<file path="config.mk">
export PLATFORM = ihp-sg13g2
export DESIGN_NAME = fetch_unit
export DESIGN_NICKNAME = d
export VERILOG_FILES = /design/src/rtl/cpu_pkg.sv /design/src/rtl/fetch_fifo.sv /design/src/rtl/fetch_unit.sv
export SDC_FILE = /design/constraint.sdc
export NUM_CORES = 1
export LEC_CHECK = 0
export CAP_MARGIN = 20
export CORE_ASPECT_RATIO = 0.8
export CORE_MARGIN = 24
export CORE_UTILIZATION = 50
export CTS_CLUSTER_SIZE = 5
export DETAILED_ROUTE_END_ITERATION = 16
export DONT_BUFFER_PORTS = 1
export GPL_TIMING_DRIVEN = 0
export MAX_ROUTING_LAYER = Metal4
export PLACE_DENSITY = 0.68
export SLEW_MARGIN = 20
export SYNTH_ARGS = -nofsm -noshare
export SYNTH_HDL_FRONTEND = slang
export SYNTH_SLANG_ARGS = --single-unit
</file>
<file path="constraint.sdc">
create_clock -name clk -period 2.15 [get_ports clk]
set_clock_uncertainty 0.15 [all_clocks]
set_input_delay 0.5375 -clock clk [delete_from_list [all_inputs] [get_ports clk]]
set_output_delay 0.5375 -clock clk [all_outputs]
set_load 0.02 [all_outputs]
</file>
<file path="src/rtl/cpu_pkg.sv">
// Shared CPU definitions: data width, the "no instruction" encoding and the
// default program-counter word type used across the front end.
package cpu_pkg;

    localparam int XLEN         = 32;
    localparam int PC_W_DEFAULT = 30;

    localparam logic [XLEN-1:0] NOP       = 32'h0;
    localparam logic [XLEN-1:0] INST_NONE = 32'h0;

    typedef logic [XLEN-1:0]         inst_t;
    typedef logic [PC_W_DEFAULT-1:0] pc_word_t;

endpackage

</file>
<file path="src/rtl/fetch_fifo.sv">
// Prefetch queue holding {pc, instruction} pairs. Flush empties the queue and
// overrides any same-cycle push or pop. The head is read combinationally so a
// pushed entry is visible the cycle after the push.
module fetch_fifo
    import cpu_pkg::*;
#(
    parameter int DEPTH = 4,
    parameter int PC_W  = 30
) (
    input  logic                     clk,
    input  logic                     rst,
    input  logic                     push,
    input  logic [PC_W-1:0]          push_pc,
    input  inst_t                    push_inst,
    input  logic                     pop,
    input  logic                     flush,
    output logic [$clog2(DEPTH):0]   count,
    output logic                     head_valid,
    output logic [PC_W-1:0]          head_pc,
    output inst_t                    head_inst
);

    localparam int AW = $clog2(DEPTH);
    localparam logic [AW:0] FULL_COUNT = (AW+1)'(DEPTH);

    logic [PC_W-1:0] pc_mem   [DEPTH];
    inst_t           inst_mem [DEPTH];

    logic [AW-1:0] wr_ptr_reg;
    logic [AW-1:0] rd_ptr_reg;
    logic [AW:0]   count_reg;

    logic do_push;
    logic do_pop;
    logic full;

    assign full    = (count_reg == FULL_COUNT);
    assign do_pop  = pop && (count_reg != '0) && !flush;
    // A push into a full queue is only legal when the head leaves in the same
    // cycle; otherwise it is dropped rather than overwriting a live entry.
    assign do_push = push && (!full || do_pop) && !flush;

    genvar gi;
    generate
        for (gi = 0; gi < DEPTH; gi++) begin : g_entry
            // Capture the pushed pair into the entry addressed by the write pointer.
            always_ff @(posedge clk) begin
                if (do_push && (wr_ptr_reg == AW'(gi))) begin
                    pc_mem[gi]   <= push_pc;
                    inst_mem[gi] <= push_inst;
                end
            end
        end
    endgenerate

    // Pointer and occupancy bookkeeping; pointers wrap naturally at DEPTH.
    always_ff @(posedge clk) begin
        if (rst || flush) begin
            wr_ptr_reg <= '0;
            rd_ptr_reg <= '0;
            count_reg  <= '0;
        end else begin
            if (do_push) begin
                wr_ptr_reg <= wr_ptr_reg + AW'(1);
            end
            if (do_pop) begin
                rd_ptr_reg <= rd_ptr_reg + AW'(1);
            end
            case ({do_push, do_pop})
                2'b10:   count_reg <= count_reg + (AW+1)'(1);
                2'b01:   count_reg <= count_reg - (AW+1)'(1);
                default: count_reg <= count_reg;
            endcase
        end
    end

    assign count      = count_reg;
    assign head_valid = (count_reg != '0);
    assign head_pc    = head_valid ? pc_mem[rd_ptr_reg] : '0;
    assign head_inst  = head_valid ? inst_mem[rd_ptr_reg] : INST_NONE;

endmodule

</file>
<file path="src/rtl/fetch_unit.sv">
// Instruction fetch front end: issues word reads on a shared memory port,
// tracks the single outstanding response and queues returned instructions
// for the decoder. A branch flushes everything and redirects fetch.
module fetch_unit
    import cpu_pkg::*;
#(
    parameter int              DEPTH    = 4,
    parameter int              PC_W     = 30,
    parameter logic [PC_W-1:0] RESET_PC = '0
) (
    input  logic              clk,
    input  logic              rst,
    output logic              mem_req,
    input  logic              mem_grant,
    output logic [31:0]       mem_addr,
    input  logic [31:0]       mem_rdata,
    input  logic              branch,
    input  logic [PC_W-1:0]   branch_target,
    output logic              inst_valid,
    output logic [31:0]       inst,
    output logic [PC_W-1:0]   inst_pc,
    input  logic              inst_ready
);

    localparam int CW = $clog2(DEPTH) + 1;
    localparam logic [CW:0] DEPTH_L = (CW+1)'(DEPTH);

    logic [PC_W-1:0] fetch_pc_reg;
    logic [PC_W-1:0] inflight_pc_reg;
    logic            inflight_reg;

    logic [CW-1:0]   fifo_count;
    logic [CW:0]     pending;
    logic            accept;
    logic            resp_push;
    logic            pop;

    // Queue slots already claimed: entries held plus the response in flight.
    assign pending   = {1'b0, fifo_count} + (CW+1)'(inflight_reg);
    assign mem_req   = !rst && !branch && (pending < DEPTH_L);
    assign accept    = mem_req && mem_grant;
    // The response arriving this cycle is dropped if a redirect kills it.
    assign resp_push = inflight_reg && !branch && !rst;
    assign pop       = inst_valid && inst_ready;
    assign mem_addr  = 32'({fetch_pc_reg, 2'b00});

    // Fetch PC and outstanding-request tracking; reset beats branch beats fetch.
    always_ff @(posedge clk) begin
        if (rst) begin
            fetch_pc_reg    <= RESET_PC;
            inflight_reg    <= 1'b0;
            inflight_pc_reg <= '0;
        end else if (branch) begin
            fetch_pc_reg    <= branch_target;
            inflight_reg    <= 1'b0;
        end else begin
            inflight_reg <= accept;
            if (accept) begin
                inflight_pc_reg <= fetch_pc_reg;
                fetch_pc_reg    <= fetch_pc_reg + PC_W'(1);
            end
        end
    end

    fetch_fifo #(
        .DEPTH (DEPTH),
        .PC_W  (PC_W)
    ) u_fifo (
        .clk        (clk),
        .rst        (rst),
        .push       (resp_push),
        .push_pc    (inflight_pc_reg),
        .push_inst  (mem_rdata),
        .pop        (pop),
        .flush      (branch),
        .count      (fifo_count),
        .head_valid (inst_valid),
        .head_pc    (inst_pc),
        .head_inst  (inst)
    );

endmodule

</file>
==> results of run 1 <==
-- critical path: cells and delay by family, from the launching register on --
family,cells,cell delay [ps]
buffers and inverters,2,290
DFF,1,270
and+or+nand+nor,1,140
muxes,1,270
-- power by group through the flow --
stage,sequential [mW],combinational (mW),clock (mW)
after floorplan,8.42,0.396,0
after global placement,8.46,0.448,0
final,8.41,0.485,7.58
after detailed placement,8.46,0.469,0
after global routing,8.42,0.535,7.88
after CTS,8.41,0.475,7.62
-- final timing paths --
| kind | slack (ps) | endpoint | depth (start not counted) |
|---|---|---|---|
| setup reg to reg | 150 | inflight_pc_reg[21] | 12 |
| setup / recovery | 110 | inst_pc[28] | 4 |
| hold / removal | 110 | fetch_pc_reg[21] | 2 |
| hold reg to reg | 160 | u_fifo.pc_mem[3][20] | 1 |
-- final cells by class --
class,count,area share
plain buffers,85,0.02977
clock buffers,81,0.1080
clock inverters,1,0.0002146
inverters,15,0.002950
multi-input cells,679,0.3092
flip-flops and latches,318,0.4607
tie cells,320,0.06866
repair buffers,69,0.02055
-- Yosys cell counts (2+ instances only) --
master / n / area share
dfrbpq_1: 318 / 0.58
a221oi_1: 4 / 0.0021
nor4_1: 5 / 0.0020
and3_1: 7 / 0.0033
nand2_1: 87 / 0.023
mux4_1: 62 / 0.087
a21oi_2: 4 / 0.0021
buf_2: 18 / 0.0060
nor3_2: 3 / 0.0018
mux2_1: 259 / 0.17
buf_4: 25 / 0.013
inv_1: 13 / 0.0026
a22oi_1: 9 / 0.0036
o21ai_1: 15 / 0.0050
nor3_1: 17 / 0.0057
nand4_1: 14 / 0.0056
nand2b_1: 6 / 0.0020
nor4_2: 2 / 0.0016
xnor2_1: 12 / 0.0064
xor2_1: 5 / 0.0027
nand3_1: 17 / 0.0057
and2_1: 71 / 0.024
buf_1: 36 / 0.0097
a21oi_1: 54 / 0.018
or2_1: 3 / 0.0010
nor2_1: 13 / 0.0035
nor2b_1: 5 / 0.0017
buf_8: 8 / 0.0070
-- cells by family after synthesis --
logic type	Yosys count	share of synthesized area
AO/OA/AOI/OAI	87	0.03149
multiplexers	321	0.2609
AND/OR/NAND/NOR	254	0.08285
other	2	0.0005362
buffers and inverters	102	0.03961
flip-flops	318	0.5755
XOR/XNOR	17	0.009116
-- repair_timing --
action / CTS / global route
pin swaps: 1 / 2
setup buffers: 0 / 3
gates cloned: 0 / 0
gates resized for setup: 59 / 31
endpoints found under the setup margin: 67 / 56
-- routing by layer --
layer	GRT usage	routed length [µm]	share of wire
Metal2	0.2001	26670	0.49
Metal4	0	745	0.014
Metal3	0.1619	26510	0.49
Metal5	-	0	0
==> metrics, run 1 <==
outcome finished, violations left; failing checks fanout limit; most frequent cells in the layout tiehi, dfrbpq_1, mux2_1; first-pass GRT wire length 79,870 µm; setup ws final 112.2 ps; layout overhead on the synthesized area 24.95%; Syn Inst Count 1,101; min-delay src branch_target[21]; DR vias/cell 5.903; FF+latch count, synth 318; final hold viol count 0; I/O pins 163; Well Taps 0; htree depth 4; final setup violation count 0; placed cell areas 0.02986 mm²; CP startpoint kind flip-flop; FP Rows 54; multi-input logic area 0.01046 mm²; die area 0.07892 mm²; initial antenna violation count 0; Die W 308.1 µm; required time of the critical path 1460 ps; critical path type flip-flop to output port; Detail Placement HPWL 41,490 µm; Hold Slack 113.8 ps; max_cap viols 0; Synth Area per Inst 24.59 µm²; Pint 13.98 mW; dpl cells 1,485; number of global-route vias before repair 10,210; power per cell area 487.0 mW/mm²; post-synth cell types 37; Regs by FF count u_fifo.inst_mem (128), u_fifo.pc_mem (120); final-layout fill cell count 2,401; number of port buffers 0; ANT nets after route 0; GRT Util Overall 0.1239; ANT cells 0; final core occ 0.6381; worst skew pair latency 390 ps; crit-path max cell delay 270 ps; Core Area 0.05301 mm²; mapped cell area 0.02707 mm²; clock-pin slew on the worst setup and hold paths 20 ps; setup_tns 0 ps; Yosys Warn Count 1; DP Worst Slack -456.4 ps; CP Capture Type output port; register area 0.01558 mm²; clock power share 0.460; cts hold-fix bufs 0; Residual DRC 0; Initial Utilization 0.5107; total number of vias 9,256; switching share of power 0.1509; Routed WL 53,920 µm; logic gate share of total power 0.029; switching pwr 2.485 mW; clk root buf buf_8; Max VDD drop 7.337 mV; CTS tree done; commonest non-fill, non-tap cell in the layout tiehi; ys flop type dfrbpq_1; max-fanout violation count 1; Tot Pwr 16.47 mW; Largest register FFs 128; sequential area share after synthesis 0.5755; Arr. time, crit path 1350 ps; slew at the pin with the worst max-slew slack 350.8 ps; Flop pwr share 0.510; max_slew headroom 0.8601; Worst Hold Class primary input to flip-flop; fin cells 1,568; worst r2r src u_fifo.count[2]; GPL Wtd Cong 0.6139; fin crit share 0.9478; Max Buffers Root-to-Sink 3; Top reg by flops u_fifo.inst_mem; Wirelength per Cell 34.39 µm; Die Ht 256.1 µm; fmax 490.7 MHz; layout cell share with drive strength beyond 1 0.1327; initial DRC count 349; nets 1,636; Leak 1463 nW; CTS buffer count 81; post-layout min period 2038 ps; CP max FO 8; CP Cell Sequence buf_4 > buf_8 > mux4_1 > and2_2; largest net degree at the start of global routing 17; DR pass1 iterations 4; critical path's slowest cell dfrbpq_2; GR Overflow Total 0; Num Clock Sinks 318; pins over their slew limit 0; post-route design area 0.03382 mm²
Power figures use the tool's default switching activity.
==> inputs of run 2 (changes only) <==
- CORE_ASPECT_RATIO: 0.8 -> 1.75
- TNS_END_PERCENT: not set -> 100
==> metrics, run 2 (synthesis results as in run 1) <==
Leak 1477 nW; CTS tree done; DR pass1 iterations 4; ANT cells 0; outcome finished, violations left; Arr. time, crit path 1360 ps; CTS buffer count 81; Metal2 wire length 29,240 µm; Well Taps 0; initial DRC count 415; GRT Util Overall 0.1231; number of global-route vias before repair 10,200; Detail Placement HPWL 40,810 µm; CP max FO 8; dpl cells 1,483; GR Overflow Total 0; Largest register FFs 128; Top reg by flops u_fifo.inst_mem; most frequent cells in the layout tiehi, dfrbpq_1, mux2_1; DP Worst Slack -300.4 ps; slew at the pin with the worst max-slew slack 425.7 ps; post-layout min period 2051 ps; required time of the critical path 1460 ps; clk root buf buf_16; commonest non-fill, non-tap cell in the layout tiehi; clock-pin slew on the worst setup and hold paths 20 ps; Initial Utilization 0.5095; max-fanout violation count 1; Worst Hold Depth 1; Routed Metal4 length 1799 µm; number of port buffers 0; max_cap viols 0; die area 0.07966 mm²; Tot Pwr 16.48 mW; Hold Slack 163.5 ps; critical path type flip-flop to output port; total number of vias 9,399; Core Area 0.05313 mm²; nets 1,633; FP Rows 80; Wirelength per Cell 33.99 µm; layout overhead on the synthesized area 24.53%; cts hold-fix bufs 0; max_slew headroom 0.8302; htree depth 4; Die Ht 355.8 µm; placed cell areas 0.02984 mm²; layout cell share with drive strength beyond 1 0.1227; fin cells 1,565; post-route design area 0.03371 mm²; pins over their slew limit 0; I/O pins 163; DR WL Metal3 22,160 µm; final setup violation count 0; worst r2r src u_fifo.count[2]; fmax 487.6 MHz; power per cell area 489.0 mW/mm²; failing checks fanout limit; RSZ-0062 raised after global routing yes; fin crit share 0.9540; CP Capture Type output port; worst reg2reg path endpoint inflight_pc_reg[7]; Num Clock Sinks 318; Die W 223.9 µm; Max VDD drop 5.343 mV; CP startpoint kind flip-flop; initial antenna violation count 0; setup ws final 98.97 ps; final core occ 0.6345; Routed WL 53,200 µm; min-delay src u_fifo.pc_mem[2][21]; setup_tns 0 ps; first-pass GRT wire length 79,820 µm; GPL Wtd Cong 0.6606; Hold Path End u_fifo.pc_mem[2][21]; Worst Hold Class flip-flop to flip-flop; Residual DRC 0; final hold viol count 0; worst skew pair latency 310 ps; ANT nets after route 0; Regs by FF count u_fifo.inst_mem (128), u_fifo.pc_mem (120); r2r worst-path depth 12; Max Buffers Root-to-Sink 3; R2R setup slack 160 ps; DR vias/cell 6.006; largest net degree at the start of global routing 17
run 2: changes by cell type in the layout (fill, tap and decap cells not counted), sizes merged:
cell,change
buf,-3
run 2: area by class of cell:
class	count	area, µm²
fillers	2415	19420
tie cells	320	2322
multi-input cells	679	10440
clock inverters	1	7.258
inverters	15	96.16
plain buffers	85	983.4
repair buffers	66	606.0
clock buffers	81	3674
flip-flops and latches	318	15580
run 2: worst max-delay path, cell delays in order (launching register included):
cell and delay [ps]:
dfrbpq_2 280, buf_2 170, buf_4 190, mux4_1 280, and2_1 140
run 2: worst max-delay path by stage:
stage | endpoint | from | depth (start not counted) | slack (ps)
4_1_cts | inst[8] | u_fifo.count[0] | 7 | 1
2_1_floorplan | inst[0] | flip-flop | 4 | 360
3_5_place_dp | inflight_pc_reg[8] | rst | 13 | -300
5_1_grt | inst_pc[5] | u_fifo.count[0] | 7 | -2
3_3_place_gp | inst_pc[15] | flip-flop | 4 | -40
6_report | inst[27] | flip-flop | 4 | 100
run 2: report_power, final:
group          internal [mW]  total, mW  switching [mW]
Combinational          0.268      0.489           0.221
Sequential              8.29       8.40           0.112
Clock                   5.46       7.59            2.13
run 2: what timing repair did:
item,in CTS,in global routing
setup endpoints to repair,61,58
setup buffers,0,0
resized for setup,37,24
run 2: per-layer routing:
| layer | GRT usage | vias to the layer above | part of all wire |
|---|---|---|---|
| Metal4 | 0.004856 | 0 | 0.034 |
| Metal3 | 0.1301 | 135 | 0.42 |
| Metal5 | - | - | 0 |
| Metal1 | - | 4908 | - |
| Metal2 | 0.2324 | 4356 | 0.55 |
==> inputs of run 3 (changes only) <==
- CORE_UTILIZATION: 50 -> 45
- PLACE_DENSITY: 0.68 -> not set
- REMOVE_ABC_BUFFERS: not set -> 1
==> metrics, run 3 (synthesis results as in run 1) <==
Residual DRC 0; required time of the critical path 1460 ps; Die Ht 372.5 µm; CP Cell Sequence buf_2 > buf_4 > buf_4 > mux4_1 > and2_1; worst skew pair latency 310 ps; DR pass1 iterations 6; CTS tree done; DR top layer Metal4; Regs by FF count u_fifo.inst_mem (128), u_fifo.pc_mem (120); Largest register FFs 128; GRT Util Overall 0.1108; Core Area 0.05953 mm²; initial DRC count 373; largest net degree at the start of global routing 54; slew at the pin with the worst max-slew slack 400.9 ps; final hold viol count 0; GPL Wtd Cong 0.6461; FP Rows 85; power per cell area 497.2 mW/mm²; Worst Hold Class primary input to flip-flop; total number of vias 9,141; fmax 494.4 MHz; failing checks fanout limit; layout overhead on the synthesized area 22.33%; max-fanout violation count 1; DR WL Metal3 23,890 µm; setup_tns 0 ps; final setup violation count 0; CP max FO 8; Detail Placement HPWL 38,700 µm; clk root buf buf_16; Leak 1896 nW; Arr. time, crit path 1340 ps; fin cells 1,510; htree depth 4; CTS buffer count 81; pins over their slew limit 0; crit-path max cell delay 200 ps; CP startpoint kind flip-flop; post-layout min period 2023 ps; RSZ-0062 raised after global routing no; most frequent cells in the layout dfrbpq_1, tiehi, mux2_1; number of global-route vias before repair 9,962; Initial Utilization 0.4547; clock-pin slew on the worst setup and hold paths 20 ps; Die W 233.4 µm; Wirelength per Cell 34.80 µm; first-pass GRT wire length 78,060 µm; critical path type flip-flop to output port; number of port buffers 0; ANT cells 0; Max Buffers Root-to-Sink 3; Routed WL 52,540 µm; die area 0.08693 mm²; Max VDD drop 7.732 mV; DR vias/cell 6.054; layout cell share with drive strength beyond 1 0.1079; Num Clock Sinks 318; Top reg by flops u_fifo.inst_mem; critical path's slowest cell dfrbpq_1; CP Capture Type output port; I/O pins 163; Hold Slack 140.4 ps; ANT nets after route 0; GR Overflow Total 0; nets 1,578; fin crit share 0.9407; initial antenna violation count 0; Most common cell on crit path buf_4; outcome finished, violations left; max_slew headroom 0.8401; max_cap viols 0; Routed Metal4 length 1067 µm; Well Taps 0; dpl cells 1,426; Metal2 wire length 27,590 µm
==> run 3: report_power, final <==
| part | internal, mW | switching (mW) | total [mW] |
|---|---|---|---|
| Sequential | 8.29 | 0.118 | 8.41 |
| Clock | 5.46 | 2.16 | 7.62 |
| Combinational | 0.248 | 0.184 | 0.433 |
==> run 3: final cells by class <==
class                           count  area (µm²)
Fill cell                        2994       26420
Timing Repair Buffer               96        1012
Sequential cell                   318       15580
Inverter                           15       101.6
Clock buffer                       81        3674
Multi-Input combinational cell    679       10420
Tie cell                          320        2322
Clock inverter                      1       7.258
==> run 3: path summary, 6_finish.rpt <==
kind                  startpoint                   to  slack [ps]  cells after the start
min reg2reg  u_fifo.pc_mem[2][9]  u_fifo.pc_mem[2][9]         160                      1
max                    flip-flop          inst_pc[28]         130                      5
min                          rst   inflight_pc_reg[4]         140                      1
max reg2reg      u_fifo.count[2]      fetch_pc_reg[8]         130                     12
==> run 3: repair_timing <==
item,in CTS,in global routing
gates resized for setup,84,15
setup buffers,4,1
setup endpoints to repair,274,135
pin swaps,1,2
hold buffers,0,0
==> run 3: routing by layer <==
metal / global-route usage / up-vias
Metal1: - / 4775
Metal2: 0.1967 / 4231
Metal5: - / -
Metal4: 0.002702 / 0
Metal3: 0.1283 / 135
==> run 3: critical path, delay by kind of cell (launching register included) <==
family,cells,cell delay [ps]
buf+inv,3,500
flops,1,200
mux,1,190
simple gates,1,140
==> run 3: per-stage QoR <==
stage	cell area [µm²]	power [mW]	utilization	setup slack, ps
after floorplan	28400	8.795	-	-2651
after global placement	28400	8.884	0.4771	-5880
after detailed placement	29080	8.883	0.4885	-981.8
after CTS	33050	16.54	0.5553	5.665
after global routing	33110	16.84	0.5563	3.072
final	33110	16.46	0.5563	127.5
